## src/rtl/decl_check.sv

```systemverilog
// decl_check: byte-serial checker for C-style declarations "type id {, id} ;".
// Optional feature macro DECL_CHECK_ARRAY_EN: accept "[digits]" suffixes after identifiers.
module decl_check #(
  parameter logic [2:0] KW_MASK    = 3'b111,
  parameter int         MAX_ID_LEN = 8,
  parameter int         MAX_VARS   = 7,
  parameter int         CNT_W      = 8,
  localparam int        VW         = $clog2(MAX_VARS + 1)
) (
  input  logic             clk,
  input  logic             reset,
  input  logic [7:0]       in,
  input  logic             in_valid,
  output logic             out,
  output logic [VW-1:0]    var_count,
  output logic [1:0]       type_id,
  output logic [CNT_W-1:0] stmt_count
);

`ifdef DECL_CHECK_ARRAY_EN
  typedef enum logic [3:0] {
    S_IDLE    = 4'd0,
    S_KW      = 4'd1,
    S_KW_WS   = 4'd2,
    S_ID      = 4'd3,
    S_ID_WS   = 4'd4,
    S_SEP     = 4'd5,
    S_ERR     = 4'd6,
    S_ARR_NUM = 4'd7,
    S_ARR_DIG = 4'd8,
    S_ARR_END = 4'd9
  } state_t;
  localparam logic [7:0] CH_LBR = 8'h5B;
  localparam logic [7:0] CH_RBR = 8'h5D;
`else
  typedef enum logic [2:0] {
    S_IDLE  = 3'd0,
    S_KW    = 3'd1,
    S_KW_WS = 3'd2,
    S_ID    = 3'd3,
    S_ID_WS = 3'd4,
    S_SEP   = 3'd5,
    S_ERR   = 3'd6
  } state_t;
`endif

  localparam logic [7:0] CH_SEMI  = 8'h3B;
  localparam logic [7:0] CH_COMMA = 8'h2C;

  state_t       state_r;
  logic [1:0]   kw_r;
  logic [4:0]   len_r;
  logic [VW-1:0] vars_r;
  logic [2:0]   clash_r;
  logic [2:0]   start_mask_s;
  logic [2:0]   ext_mask_s;
  logic         clash_s;
  logic         term_s;

  function automatic logic is_ws(input logic [7:0] c);
    return (c == 8'h20) || (c == 8'h09);
  endfunction

  function automatic logic is_digit(input logic [7:0] c);
    return (c >= 8'h30) && (c <= 8'h39);
  endfunction

  function automatic logic is_id_start(input logic [7:0] c);
    return ((c >= 8'h41) && (c <= 8'h5A)) || ((c >= 8'h61) && (c <= 8'h7A)) || (c == 8'h5F);
  endfunction

  function automatic logic is_id_char(input logic [7:0] c);
    return is_id_start(c) || is_digit(c);
  endfunction

  // Keyword k spelled out: 0 "int", 1 "char", 2 "long".
  function automatic logic [7:0] kw_char(input logic [1:0] k, input logic [2:0] p);
    logic [7:0] c;
    case ({k, p})
      5'b00_000: c = 8'h69;
      5'b00_001: c = 8'h6E;
      5'b00_010: c = 8'h74;
      5'b01_000: c = 8'h63;
      5'b01_001: c = 8'h68;
      5'b01_010: c = 8'h61;
      5'b01_011: c = 8'h72;
      5'b10_000: c = 8'h6C;
      5'b10_001: c = 8'h6F;
      5'b10_010: c = 8'h6E;
      5'b10_011: c = 8'h67;
      default:   c = 8'h00;
    endcase
    return c;
  endfunction

  function automatic logic [4:0] kw_len(input logic [1:0] k);
    logic [4:0] n;
    case (k)
      2'd0:    n = 5'd3;
      2'd1:    n = 5'd4;
      2'd2:    n = 5'd4;
      default: n = 5'd0;
    endcase
    return n;
  endfunction

  // Keyword candidates for a new word, and the shadow matcher that flags identifiers equal to a keyword.
  always_comb begin
    start_mask_s = 3'b000;
    ext_mask_s   = 3'b000;
    clash_s      = 1'b0;
    for (int k = 0; k < 3; k++) begin
      start_mask_s[k] = KW_MASK[k] && (in == kw_char(2'(k), 3'd0));
      ext_mask_s[k]   = clash_r[k] && (len_r < kw_len(2'(k))) && (in == kw_char(2'(k), len_r[2:0]));
      clash_s         = clash_s || (clash_r[k] && (len_r == kw_len(2'(k))));
    end
  end

  // A ';' closes a valid statement only from a completed identifier that is not a keyword.
  always_comb begin
    term_s = 1'b0;
    if (in_valid && (in == CH_SEMI)) begin
      case (state_r)
        S_ID:      term_s = !clash_s;
        S_ID_WS:   term_s = 1'b1;
`ifdef DECL_CHECK_ARRAY_EN
        S_ARR_END: term_s = 1'b1;
`endif
        default:   term_s = 1'b0;
      endcase
    end else begin
      term_s = 1'b0;
    end
  end

  // Statement FSM with registered result outputs.
  always_ff @(posedge clk) begin
    if (reset) begin
      state_r    <= S_IDLE;
      kw_r       <= 2'd0;
      len_r      <= 5'd0;
      vars_r     <= VW'(1'b0);
      clash_r    <= 3'b000;
      out        <= 1'b0;
      var_count  <= VW'(1'b0);
      type_id    <= 2'd0;
      stmt_count <= CNT_W'(1'b0);
    end else begin
      out <= term_s;
      if (term_s) begin
        var_count <= vars_r;
        type_id   <= kw_r;
        if (!(&stmt_count)) begin
          stmt_count <= stmt_count + CNT_W'(1'b1);
        end else begin
          stmt_count <= stmt_count;
        end
      end
      if (in_valid) begin
        case (state_r)
          S_IDLE: begin
            if (start_mask_s[0]) begin
              state_r <= S_KW; kw_r <= 2'd0; len_r <= 5'd1;
            end else if (start_mask_s[1]) begin
              state_r <= S_KW; kw_r <= 2'd1; len_r <= 5'd1;
            end else if (start_mask_s[2]) begin
              state_r <= S_KW; kw_r <= 2'd2; len_r <= 5'd1;
            end else if (is_ws(in) || (in == CH_SEMI)) begin
              state_r <= S_IDLE;
            end else begin
              state_r <= S_ERR;
            end
          end
          S_KW: begin
            if (in == CH_SEMI) begin
              state_r <= S_IDLE;
            end else if ((len_r < kw_len(kw_r)) && (in == kw_char(kw_r, len_r[2:0]))) begin
              len_r <= len_r + 5'd1;
            end else if (is_ws(in) && (len_r == kw_len(kw_r))) begin
              state_r <= S_KW_WS;
            end else begin
              state_r <= S_ERR;
            end
          end
          S_KW_WS: begin
            if (in == CH_SEMI) begin
              state_r <= S_IDLE;
            end else if (is_ws(in)) begin
              state_r <= S_KW_WS;
            end else if (is_id_start(in)) begin
              state_r <= S_ID;
              len_r   <= 5'd1;
              vars_r  <= VW'(1'b1);
              clash_r <= start_mask_s;
            end else begin
              state_r <= S_ERR;
            end
          end
          S_ID: begin
            if (in == CH_SEMI) begin
              state_r <= S_IDLE;
            end else if (is_id_char(in)) begin
              if (len_r == 5'(MAX_ID_LEN)) begin
                state_r <= S_ERR;
              end else begin
                len_r   <= len_r + 5'd1;
                clash_r <= ext_mask_s;
              end
            end else if (is_ws(in)) begin
              state_r <= clash_s ? S_ERR : S_ID_WS;
            end else if (in == CH_COMMA) begin
              state_r <= clash_s ? S_ERR : S_SEP;
`ifdef DECL_CHECK_ARRAY_EN
            end else if (in == CH_LBR) begin
              state_r <= clash_s ? S_ERR : S_ARR_NUM;
`endif
            end else begin
              state_r <= S_ERR;
            end
          end
`ifdef DECL_CHECK_ARRAY_EN
          S_ID_WS, S_ARR_END: begin
`else
          S_ID_WS: begin
`endif
            if (in == CH_SEMI) begin
              state_r <= S_IDLE;
            end else if (is_ws(in)) begin
              state_r <= S_ID_WS;
            end else if (in == CH_COMMA) begin
              state_r <= S_SEP;
            end else begin
              state_r <= S_ERR;
            end
          end
          S_SEP: begin
            if (in == CH_SEMI) begin
              state_r <= S_IDLE;
            end else if (is_ws(in)) begin
              state_r <= S_SEP;
            end else if (is_id_start(in)) begin
              if (vars_r == VW'(MAX_VARS)) begin
                state_r <= S_ERR;
              end else begin
                state_r <= S_ID;
                len_r   <= 5'd1;
                vars_r  <= vars_r + VW'(1'b1);
                clash_r <= start_mask_s;
              end
            end else begin
              state_r <= S_ERR;
            end
          end
`ifdef DECL_CHECK_ARRAY_EN
          S_ARR_NUM: begin
            if (in == CH_SEMI) begin
              state_r <= S_IDLE;
            end else if (is_digit(in)) begin
              state_r <= S_ARR_DIG;
            end else begin
              state_r <= S_ERR;
            end
          end
          S_ARR_DIG: begin
            if (in == CH_SEMI) begin
              state_r <= S_IDLE;
            end else if (is_digit(in)) begin
              state_r <= S_ARR_DIG;
            end else if (in == CH_RBR) begin
              state_r <= S_ARR_END;
            end else begin
              state_r <= S_ERR;
            end
          end
`endif
          S_ERR: begin
            state_r <= (in == CH_SEMI) ? S_IDLE : S_ERR;
          end
          default: begin
            state_r <= S_IDLE;
          end
        endcase
      end
    end
  end

endmodule

```

## config.mk

```make
export PLATFORM = ihp-sg13g2
export DESIGN_NAME = decl_check
export DESIGN_NICKNAME = d
export VERILOG_FILES = /design/src/rtl/decl_check.sv
export SDC_FILE = /design/constraint.sdc
export NUM_CORES = 1
export LEC_CHECK = 0
export BUFFER_PORTS_ARGS = -buffer_cell sg13g2_buf_2
export CAP_MARGIN = 30
export CELL_PAD_IN_SITES_DETAIL_PLACEMENT = 0
export CELL_PAD_IN_SITES_GLOBAL_PLACEMENT = 1
export CORE_MARGIN = 25
export CORE_UTILIZATION = 43
export CTS_BUF_LIST = sg13g2_buf_8
export DETAILED_ROUTE_END_ITERATION = 6
export PLACE_DENSITY = 0.79
export SYNTH_ARGS = -nofsm -noshare
export SYNTH_HDL_FRONTEND = slang
export SYNTH_SLANG_ARGS = --single-unit
```

## constraint.sdc

```tcl
create_clock -name clk -period 1.75 [get_ports clk]
set_clock_uncertainty 0.2 [all_clocks]
set_input_delay 0 -clock clk [delete_from_list [all_inputs] [get_ports clk]]
set_output_delay 0 -clock clk [all_outputs]
set_load 0.02 [all_outputs]
```

# Word-level counts from Yosys, hierarchy flattened

Memory sizes are Yosys's and may differ from the RTL's.
Cells that the tools add are included.

Add/sub/neg operators: 3
$lt $le $gt $ge: 9
Equality and inequality tests: 43
Mux-type cells: 83
Bitwise logic cells: 1
Reduce and logical (&&, ||, !) cells: 38

Operator list:

| cell                | number |
|---|---|
| $mux 5              | 24 |
| $mux 3              | 36 |
| $pmux 7 s4          | 2 |
| $eq 8x7->1 const B  | 4 |
| $eq 8x8->1          | 4 |
| $mux 8              | 4 |
| $pmux 5 s5          | 1 |
| $eq 8x6->1 const B  | 3 |
| $ne 2x2->1 const B  | 12 |
| $pmux 3 s7          | 1 |
| $pmux 7 s3          | 1 |
| $mux 2              | 9 |
| $ge 8x7->1 const B  | 2 |
| $le 8x7->1 const B  | 2 |
| $logic_and 1x1->1   | 15 |
| $reduce_and 15->1   | 1 |
| $eq 3x2->1 const B  | 4 |
| $eq 3x3->1 const B  | 4 |
| $pmux 3 s2          | 2 |
| $reduce_and 12->1   | 1 |
| $pmux 3 s3          | 1 |
| $reduce_and 9->1    | 1 |
| $add 8x1->8 const B | 1 |
| $eq 8x4->1 const B  | 1 |
| 30 further kinds    | 41 |

Bits in registers: 30
ROM bits: 224
Input port bits: 11
Output and inout bits: 14
Logic and storage cells: 187
Memories: 1

Memory list:

| name            | words | width | rd ports | clocked after memory_dff | wr ports | RTL line | source |
|---|---|---|---|---|---|---|---|
| (no name shown) | 32    | 7     | 1        | 0                        | 0        | 79       | `case ({k, p})` |

# Logic depth before layout (Yosys ltp)

Gate-level depths: netlist of run 1.

Depth in word-level cells: 20
Depth in mapped cells: 10
Depth with buffers taken out: 8

# Worst setup path after synthesis of run 1

OpenSTA, ideal clock, no wires.

Path type: register to register
From: register len_r[1]
To: register len_r[1]
Library setup time: 0.119 ns
Arrival: 1.418 ns
Required time: 1.431 ns
Slack: 0.013 ns
Cell stages (with the launch flop): 10
Path buffers: 1
Clock period less this slack: 1.737 ns
Path through: dfrbpq_1 > buf_8 > nand2b_1 > a21oi_1 > a221oi_1 > nand4_1 > or4_1 > a221oi_1 > a21oi_1 > a21o_1

Longest elaborated chain between the ends: 9
Elaborated cells on any way between the ends: 19
Classes of those cells: add/sub (1); order compare (1); eq/ne (4); mux (10); reduce/logical (2); memory (1)

RTL lines:

| what                        | RTL line | source |
|---|---|---|
| from (decl)                 | 52       | `logic [4:0] len_r;` |
| from (signal assigned)      | 178      | `len_r <= len_r + 5'd1;` |
| from (signal assigned)      | 206      | `len_r <= len_r + 5'd1;` |
| $mem_v2 32x7                | n/a      |  |
| $mux 8                      | 175      | `if (in == CH_SEMI) begin` |
| $mux 8                      | 160      | `case (state_r)` |
| $mux 8                      | 159      | `if (in_valid) begin` |
| $mux 8                      | 138      | `if (reset) begin` |
| $eq 8x8->1                  | 177      | `end else if ((len_r < kw_len(kw_r)) && (in == kw_char(kw_r, len_r[2:0]))) begin` |
| $logic_and 1x1->1           | 177      |  |
| $ne 2x2->1 (no line)        | n/a      |  |
| $reduce_and 15->1 (no line) | n/a      |  |

Several ways; a longest one is shown, not always the timed one. The select of a mux whose other input is x is not followed.
A chain may end at the register's enable or synchronous reset.

# Worst setup path in the final report of run 1

From: register len_r[1]
To: register len_r[3]

Same word-level chain as after synthesis.

==> results of run 1 <==
-- worst paths after layout --
kind                             start                         to  slack, ns  depth (start not counted)
max              len_r[1]$_SDFFE_PP0P_      len_r[3]$_SDFFE_PP0P_      -0.04                         11
min                              in[5]    state_r[0]$_SDFFE_PP0P_       0.07                          5
max reg2reg      len_r[1]$_SDFFE_PP0P_      len_r[3]$_SDFFE_PP0P_      -0.04                         11
min reg2reg  var_count[0]$_SDFFE_PP0P_  var_count[0]$_SDFFE_PP0P_       0.10                          2
-- area by class of cell --
| class | count | area [um^2] |
|---|---|---|
| inverters | 19 | 108.9 |
| tie cells | 30 | 217.7 |
| fillers | 657 | 4630 |
| clock inverters | 2 | 10.89 |
| repair buffers | 124 | 1041 |
| multi-input cells | 308 | 3077 |
| flip-flops and latches | 30 | 1479 |
| clock buffers | 9 | 212.3 |
-- worst reg2reg max path, stage by stage (launching register included) --
cell,delay [ns]
dfrbpq_2,0.21
buf_1,0.08
nand2b_1,0.07
a21oi_1,0.07
a221oi_1,0.15
nand4_1,0.12
buf_2,0.12
or4_1,0.16
a221oi_1,0.16
buf_2,0.14
a21oi_1,0.08
a21o_1,0.11
-- repair_timing --
item / in CTS / in global routing
endpoints found under the hold margin: 14 / 0
setup buffers: 1 / 4
gates resized for setup: 11 / 17
pin swaps: 7 / 11
setup endpoints to repair: 20 / 24
hold buffers: 2 / 0
-- routing by layer --
layer   up-vias  part of all wire  global-route usage
Metal2     1380              0.52              0.1603
Metal5        -           0.00044                   0
Metal1     1616                 -                   -
Metal3       77              0.44              0.1058
Metal4        4             0.035            0.001131
-- cell families after synthesis --
| family | Yosys count | share of synthesized area |
|---|---|---|
| other cells | 1 | 0.001494 |
| buf+inv | 45 | 0.07770 |
| xor+xnor | 12 | 0.03586 |
| simple gates | 193 | 0.3538 |
| compound gates | 96 | 0.2024 |
| flops | 30 | 0.3026 |
| mux | 7 | 0.02615 |
-- power by group through the flow --
stage	sequential, mW	combinational [mW]	clock, mW
floorplan	0.954	0.157	0
global placement	0.958	0.225	0
detailed placement	0.958	0.225	0
CTS	0.952	0.232	0.588
global route	0.952	0.271	0.619
finish	0.952	0.245	0.573
-- state kept, by name, summed over array words and instances, names as in the netlist --
register	flops
clash_r	3
kw_r	2
len_r	5
out	1
state_r	3
stmt_count	8
type_id	2
var_count	3
vars_r	3
-- placed cells by master (no fill, tap or decap), drive strengths merged, types with 3 or more instances in the layout --
master | synthesis | routed
and2 | 14 | 14
nand3b | 3 | 3
or3 | 4 | 4
dfrbpq | 30 | 30
a21o | 8 | 8
tiehi | 1 | 30
xor2 | 4 | 4
nor4 | 10 | 10
nand4 | 11 | 11
mux2 | 7 | 7
nor3 | 10 | 10
or2 | 7 | 7
a21oi | 32 | 32
xnor2 | 8 | 8
nor2b | 18 | 18
nand2b | 13 | 13
nand3 | 18 | 18
a22oi | 10 | 10
inv | 19 | 21
o21ai | 34 | 34
nand2 | 38 | 38
buf | 26 | 131
nor2 | 42 | 42
a221oi | 12 | 12
-- through the flow --
| stage | setup TNS, ns | std cells | utilization |
|---|---|---|---|
| floorplan | 0 | 413 | - |
| global placement | -0.8855 | 504 | 0.5317 |
| detailed placement | -1.007 | 504 | 0.5317 |
| CTS | 0 | 518 | 0.5603 |
| global route | -1.250 | 522 | 0.5704 |
| finish | -0.1209 | 522 | 0.5704 |
==> out/qor.csv, run 1 <==
stage;metric;value;unit
grt;overflow;0;
power;fin_total_pwr;1.770;mW
worst_setup_path;crit_family;compound AO/OA/AOI/OAI gates;
placed_design;place_area;5730;um^2
power;clock_power_share;0.324;
routing;drtAntennaViolNets;0;
run_status;violations;setup timing;
sta;relSlewSlack;0.9142;
cts;clk_latency;0.17;ns
grt;grt_usage;0.06527;
worst_setup_path;arrival;1.64;ns
synth;synth_area_per_cell;12.65;um^2
routing;metal2Wirelength;5893;um
sta;fin_crit_sh;1.023;
power;p_sw;0.3453;mW
finish;design_area;6147;um^2
sta;layout_setup_ws;-0.04055;ns
synth;synthesis.instances;384;
worst_setup_path;path_class;reg -> reg;
synth;yosysUniqueCellTypes;33;
power;p_seq_frac;0.538;
floorplan;core-area;10780;um^2
worst_setup_path;crit_slowest_cell;dfrbpq_2;
grt;grt_pass1_wl;18390;um
worst_setup_path;crit_chain;buf_1, nand2b_1, a21oi_1, a221oi_1, nand4_1, buf_2, or4_1, a221oi_1, buf_2, a21oi_1, a21o_1;
floorplan;dieArea;24420;um^2
worst_setup_path;crit_path_max_incr_delay;0.21;ns
finish;fin_nets;533;
floorplan;die_w;156.3;um
power;internal_power;1.424;mW
routing;vias_per_cell;5.895;
sta;finalHoldViolCount;0;
synth;synth_ff_type;dfrbpq_1;
hold_path;hp-class;in -> reg;
routing;drt_iter0_drc;272;
floorplan;start_util;0.4507;
power;p_comb_frac;0.138;
finish;diodes;0;
synth;yosysTopAreaCellShare;0.3026;
cts;cts_tree;built;
synth;yosys-top-cells-count;nor2_1, nand2_1, o21ai_1, a21oi_1, dfrbpq_1;
routing;first_pass_iters;4;
floorplan;die_h;156.3;um
floorplan;io_pins;25;
run_status;status;finished, violations left;
worst_setup_path;worstPathRequired;1.60;ns
grt;antenna_found_initial;0;
worst_setup_path;startpoint_type;flip-flop;
worst_setup_path;critical_path_buf_inv_count;3;
sta;final-max-slew-violation-count;0;
placed_design;gp_congestion;0.4751;
cts;clkTransAtPathRegs;0.03;ns
run;maxCapViolations;0;
cts;clockRootBuffer;buf_8;
routing;dr_wl_metal3;4952;um
sta;finalSetupViolCount;4;
sta;max_freq;0.5585;GHz
sta;worst_pin_slew;0.2151;ns
power;cellLeakagePower;309.8;nW
sta;rsz0062_at_grt;yes;
synth;yosysWarnings;1;
worst_setup_path;end_kind;flip-flop;
synth;synth.cell_area;4857;um^2
synth;synth-seq-area-share;0.3026;
power;irDropWorstVdd;3.298;mV
cts;clock_path_buffers;2;
routing;wl_per_cell;21.55;um
routing;via_count;3077;
grt;grt_pass1_vias;3050;
placed_design;pre_cts_slack;-0.1071;ns
finish;syn_to_final_growth;26.56;%
sta;whs;0.07472;ns
floorplan;tap_cells;0;
sta;drv_fanout;0;
worst_setup_path;crit_path_max_fanout;6;
routing;wl;11250;um
finish;drive_above_1_share;0.1475;
synth;synth_area_leaders;dfrbpq_1, o21ai_1, nor2_1;
cts;clkSinkCount;30;
power;switching_share;0.1951;
synth;synth_area_leader_cell;dfrbpq_1;
routing;drc;0;
power;powerDensity;287.9;nW/um^2
grt;grt_max_degree;9;
cts;cts_made_buffers;9;
synth;synth_seq_cells;30;
placed_design;dpl.hpwl;9188;um
synth;yosysMostFrequentCell;nor2_1;
sta;min_period;1.791;ns
cts;cts_max_level;3;
placed_design;portBuffers;24;
floorplan;rows;27;
routing;route.metal4.wl;398;um
Note: power is estimated with default switching activity, not from simulation.
==> run 2: changes to the inputs <==
- CORE_UTILIZATION: 43 -> 48
- PLACE_DENSITY: 0.79 -> 0.84
- SLEW_MARGIN: unset -> 20
- clock period: 1.75 -> 2 ns (I/O delays scaled with it)
==> run 2 against run 1 <==
The run now ends clean. Final area is 7.9% lower. Die area shrank 7.1%. Worst setup slack improved by 0.16 ns. Final cell count fell by 9.6%. Sequential cell count is the same. Clock power fell by 12%. Combinational power is 24% lower. Critical path depth shrank 1. Power shrank 14%. Sequential power fell by 12%. Count of clock-buffer cells in the layout unchanged. Maximum frequency decreased by 5.0%.
==> out/qor.csv, run 2 (synthesis results as in run 1) <==
stage;metric;value;unit
floorplan;dieArea;22680;um^2
finish;regArea;1475;um^2
cts;clk_latency;0.17;ns
floorplan;io_pins;25;
sta;layout_setup_ws;0.1148;ns
power;powerDensity;268.7;nW/um^2
power;irDropWorstVdd;3.892;mV
grt;grt_usage;0.06829;
run;maxCapViolations;0;
routing;route.metal4.wl;611;um
worst_setup_path;crit_end;len_r[1]$_SDFFE_PP0P_;
worst_setup_path;reg2reg_depth;10;
routing;drt_iter0_drc;224;
cts;cts_made_buffers;9;
grt;grt_pass1_vias;2965;
run_status;status;completed;
routing;metal2Wirelength;5263;um
cts;cts_max_level;3;
sta;fin_crit_sh;0.9426;
placed_design;pre_cts_slack;0.06347;ns
cts;clockRootBuffer;buf_8;
cts;cts_tree;built;
worst_setup_path;arrival;1.73;ns
worst_setup_path;crit_path_max_fanout;8;
finish;multiInputGateArea;3014;um^2
worst_setup_path;reg2reg_slack;0.11;ns
finish;final_core_util;0.5767;
floorplan;die_w;150.6;um
floorplan;die_h;150.6;um
routing;first_pass_iters;4;
sta;min_period;1.885;ns
worst_setup_path;end_kind;flip-flop;
sta;relSlewSlack;0.8178;
sta;worst_pin_slew;0.4569;ns
finish;nFillCells;574;
grt;grt_max_degree;9;
placed_design;gp_congestion;0.4950;
grt;antenna_found_initial;0;
finish;fin_nets;483;
sta;drv_fanout;0;
routing;dr_wl_metal3;4752;um
routing;wl;10730;um
worst_setup_path;startpoint_type;flip-flop;
sta;final-max-slew-violation-count;0;
worst_setup_path;crit_start;len_r[0]$_SDFFE_PP0P_;
worst_setup_path;worstPathRequired;1.85;ns
floorplan;core-area;9812;um^2
placed_design;portBuffers;24;
hold_path;hp-class;in -> reg;
finish;top_regs;stmt_count: 8 flops, len_r: 5 flops;
routing;drc;0;
placed_design;dpl.hpwl;8665;um
routing;via_count;2969;
worst_setup_path;r2r-start;len_r[0]$_SDFFE_PP0P_;
cts;clkTransAtPathRegs;0.02;ns
hold_path;worstHoldStart;in[2];
power;cellLeakagePower;279.7;nW
sta;finalHoldViolCount;0;
grt;grt_pass1_wl;17700;um
routing;drtAntennaViolNets;0;
worst_setup_path;path_class;reg -> reg;
finish;drive_above_1_share;0.1017;
grt;overflow;0;
finish;diodes;0;
cts;clock_path_buffers;2;
routing;vias_per_cell;6.290;
finish;syn_to_final_growth;16.51;%
cts;clkSinkCount;30;
sta;finalSetupViolCount;0;
routing;wl_per_cell;22.73;um
sta;max_freq;0.5305;GHz
floorplan;rows;26;
finish;top_register;stmt_count;
finish;final_cell_mix;nor2_1, buf_1, nand2_1;
worst_setup_path;reg2reg_to;len_r[1]$_SDFFE_PP0P_;
finish;largest_reg_flops;8;
floorplan;tap_cells;0;
floorplan;start_util;0.4950;
run 2: cell count changes in the layout (fill, tap and decap cells not counted), sizes merged:
cell,previous run,this run
buf,131,81
run 2: area by class of cell:
class	instances	area share
clock inverter	2	0.001924
timing repair buffer	74	0.1103
clock buffer	9	0.03751
inverter	19	0.01860
sequential	30	0.2607
multi-input combinational	308	0.5325
tie	30	0.03847
run 2: stage by stage:
| stage | hold slack [ns] | cell area [um^2] | std cells | power [mW] | setup TNS (ns) |
|---|---|---|---|---|---|
| floorplan | -0.06816 | 5068 | 413 | 0.9716 | 0 |
| global placement | -0.02259 | 5365 | 457 | 1.018 | 0 |
| detailed placement | -0.02098 | 5365 | 457 | 1.017 | 0 |
| CTS | 0.03400 | 5621 | 470 | 1.529 | 0 |
| global route | 0.07804 | 5659 | 472 | 1.582 | -0.002189 |
| finish | 0.05149 | 5659 | 472 | 1.521 | 0 |
run 2: power breakdown:
part	internal, mW	switching [mW]	total, mW
sequential	0.826	0.00785	0.834
clock	0.332	0.170	0.502
combinational	0.0697	0.116	0.185
run 2: worst min path at each step:
stage | end | cells after the start
after detailed placement | type_id[1]$_SDFFE_PP0P_ | 2
final | clash_r[0]$_SDFFE_PP0P_ | 5
after global routing | kw_r[0]$_SDFFE_PP0P_ | 5
after floorplan | state_r[0]$_SDFFE_PP0P_ | 2
after CTS | clash_r[0]$_SDFFE_PP0P_ | 5
after global placement | type_id[1]$_SDFFE_PP0P_ | 2
run 2: repair_timing:
action | CTS | global route
setup buffers | 0 | 2
setup endpoints to repair | 0 | 17
hold buffers | 2 | 0
gates resized for setup | 0 | 8
endpoints found under the hold margin | 12 | 0
run 2: layer usage:
metal | vias up | global-route usage | part of all wire
Metal1 | 1508 | - | -
Metal2 | 1345 | 0.1679 | 0.49
Metal3 | 111 | 0.1100 | 0.44
Metal4 | 5 | 0.002271 | 0.057
Metal5 | - | 0 | 0.0095
run 2: critical path: stages, from the launching register on:
cell and delay [ns]:
dfrbpq_1 0.26, buf_2 0.16, xnor2_1 0.08, and2_1 0.09, nand2_1 0.04, nand4_1 0.18, or4_1 0.25, a221oi_1 0.16
buf_2 0.14, a21oi_1 0.07, a21o_1 0.12
==> run 3: changes to the inputs <==
- BUFFER_PORTS_ARGS: -buffer_cell sg13g2_buf_2 -> -buffer_cell sg13g2_buf_1
- CORE_UTILIZATION: 48 -> 45
- PLACE_DENSITY: 0.84 -> 0.79
==> run 3 against run 2 <==
Count of clock-buffer cells in the layout is the same. Combinational power is essentially flat. Die area grew 4.4%. Hold slack gained 0.0039 ns. Non-clock buffer count grew 5. Clock power is essentially flat. Utilization shrank 4.2 points. Global-route usage shrank 0.093 points. Register-to-register slack is essentially flat. Worst setup slack gained 0.0077 ns. Critical path type unchanged.
==> out/qor.csv, run 3 (synthesis results as in run 1) <==
stage;metric;value;unit
worst_setup_path;crit_family;buffers and inverters;
grt;grt_pass1_wl;18460;um
power;p_seq_frac;0.547;
floorplan;start_util;0.4612;
sta;final-max-slew-violation-count;0;
sta;relSlewSlack;0.8183;
floorplan;die_h;153.9;um
finish;drive_above_1_share;0.05870;
cts;cts_max_level;3;
worst_setup_path;reg2reg_depth;10;
worst_setup_path;cp.depth;10;
worst_setup_path;path_class;reg -> reg;
sta;rsz0062_at_grt;no;
power;p_sw;0.2971;mW
run_status;status;completed;
floorplan;tap_cells;0;
power;irDropWorstVdd;3.807;mV
routing;first_pass_iters;4;
worst_setup_path;crit_slowest_cell;dfrbpq_1;
worst_setup_path;reg2reg_to;len_r[4]$_SDFFE_PP0P_;
power;fin_total_pwr;1.525;mW
floorplan;core-area;10530;um^2
hold_path;whs_endpoint;kw_r[0]$_SDFFE_PP0P_;
placed_design;portBuffers;24;
power;powerDensity;270.5;nW/um^2
routing;drt_iter0_drc;231;
finish;top_register;stmt_count;
routing;drtAntennaViolNets;0;
sta;fin_crit_sh;0.9388;
routing;wl_per_cell;23.49;um
floorplan;die_w;153.9;um
worst_setup_path;end_kind;flip-flop;
sta;drv_fanout;0;
placed_design;dpl.hpwl;8968;um
sta;worst_pin_slew;0.4556;ns
routing;vias_per_cell;6.161;
sta;fin_setup_tns;0;ns
placed_design;placed_cells;462;
sta;min_period;1.878;ns
worst_setup_path;startpoint_type;flip-flop;
floorplan;io_pins;25;
power;switching_share;0.1949;
worst_setup_path;arrival;1.73;ns
hold_path;whs_path_depth;5;
worst_setup_path;reg2reg_slack;0.12;ns
power;clock_power_share;0.331;
power;cellLeakagePower;318.5;nW
sta;finalHoldViolCount;0;
hold_path;worstHoldStart;in[1];
hold_path;hp-class;in -> reg;
power;internal_power;1.227;mW
routing;wl;11210;um
worst_setup_path;crit_chain;buf_2, buf_1, buf_1, nor2_1, a221oi_1, o21ai_1, a21o_1, nor4_2, buf_2, a21o_1;
finish;top_regs;stmt_count: 8 flops, len_r: 5 flops;
finish;final_core_util;0.5352;
cts;cts_tree;built;
sta;finalSetupViolCount;0;
finish;diodes;0;
grt;antenna_found_initial;0;
power;p_comb_frac;0.123;
finish;syn_to_final_growth;16.06;%
finish;largest_reg_flops;8;
worst_setup_path;r2r-start;len_r[2]$_SDFFE_PP0P_;
worst_setup_path;crit_path_max_incr_delay;0.23;ns
worst_setup_path;worstPathRequired;1.85;ns
cts;cts_made_buffers;9;
cts;clockRootBuffer;buf_8;
grt;grt_max_degree;9;
placed_design;gp_congestion;0.4713;
routing;drc;0;
routing;via_count;2939;
finish;final_common_cell;buf_1;
cts;clock_path_buffers;2;
finish;final_cell_mix;buf_1, nor2_1, nand2_1;
worst_setup_path;critical_path_buf_inv_count;4;
run;maxCapViolations;0;
finish;stdcell_count;477;
grt;grt_usage;0.06736;
cts;clkTransAtPathRegs;0.02;ns
sta;max_freq;0.5326;GHz
grt;overflow;0;
finish;fin_nets;488;
worst_setup_path;crit_path_max_fanout;7;
floorplan;dieArea;23680;um^2
cts;clkSinkCount;30;
floorplan;rows;27;
grt;grt_pass1_vias;2978;
cts;clk_latency;0.17;ns
## run 3: per-layer routing
metal | track usage | wire length, um | vias to the layer above
Metal1 | - | - | 1517
Metal2 | 0.1695 | 5879 | 1358
Metal3 | 0.1070 | 4965 | 64
Metal4 | 0 | 361 | 0
Metal5 | 0 | 0 | -
## run 3: how the worst max path moves through the flow
stage / startpoint / slack (ns) / end
floorplan: len_r[1]$_SDFFE_PP0P_ / 0.26 / len_r[1]$_SDFFE_PP0P_
global placement: kw_r[1]$_SDFFE_PP0P_ / 0.06 / len_r[2]$_SDFFE_PP0P_
detailed placement: kw_r[1]$_SDFFE_PP0P_ / 0.05 / len_r[4]$_SDFFE_PP0P_
CTS: kw_r[1]$_SDFFE_PP0P_ / 0.04 / len_r[4]$_SDFFE_PP0P_
global route: kw_r[0]$_SDFFE_PP0P_ / 0.01 / len_r[4]$_SDFFE_PP0P_
finish: len_r[2]$_SDFFE_PP0P_ / 0.12 / len_r[4]$_SDFFE_PP0P_
## run 3: layout make-up
| type | count | area, um^2 |
|---|---|---|
| Fill cell | 664 | 4895 |
| Sequential cell | 30 | 1473 |
| Timing Repair Buffer | 79 | 609.6 |
| Multi-Input combinational cell | 308 | 3006 |
| Clock inverter | 2 | 10.89 |
| Tie cell | 30 | 217.7 |
| Clock buffer | 9 | 212.3 |
| Inverter | 19 | 107.1 |
## run 3: power groups by stage
stage,sequential (mW),combinational (mW),clock [mW]
finish,0.833,0.187,0.504
global route,0.834,0.209,0.545
CTS,0.833,0.182,0.516
detailed placement,0.839,0.179,0
global placement,0.839,0.178,0
floorplan,0.835,0.137,0
## run 3: through the flow
stage	worst slack, ns	instance area [um^2]	hold WS [ns]
after floorplan	0.2629	5068	-0.06816
after global placement	0.06162	5347	0.05418
after detailed placement	0.05467	5347	0.03193
after CTS	0.03703	5603	0.05121
after global routing	0.01461	5637	0.09046
final	0.1225	5637	0.05544
## run 3: worst register-to-register path, stage delays in order, from the launching register on
cell,delay [ns]
dfrbpq_1,0.23
buf_2,0.14
buf_1,0.15
buf_1,0.15
nor2_1,0.07
a221oi_1,0.19
o21ai_1,0.11
a21o_1,0.14
nor4_2,0.12
buf_2,0.14
a21o_1,0.12
## run 3: timing repair
item,in CTS,in global routing
hold endpoints to repair,4,0
hold buffers,2,0
endpoints found under the setup margin,0,17
gates resized for setup,0,10
setup buffers,0,2
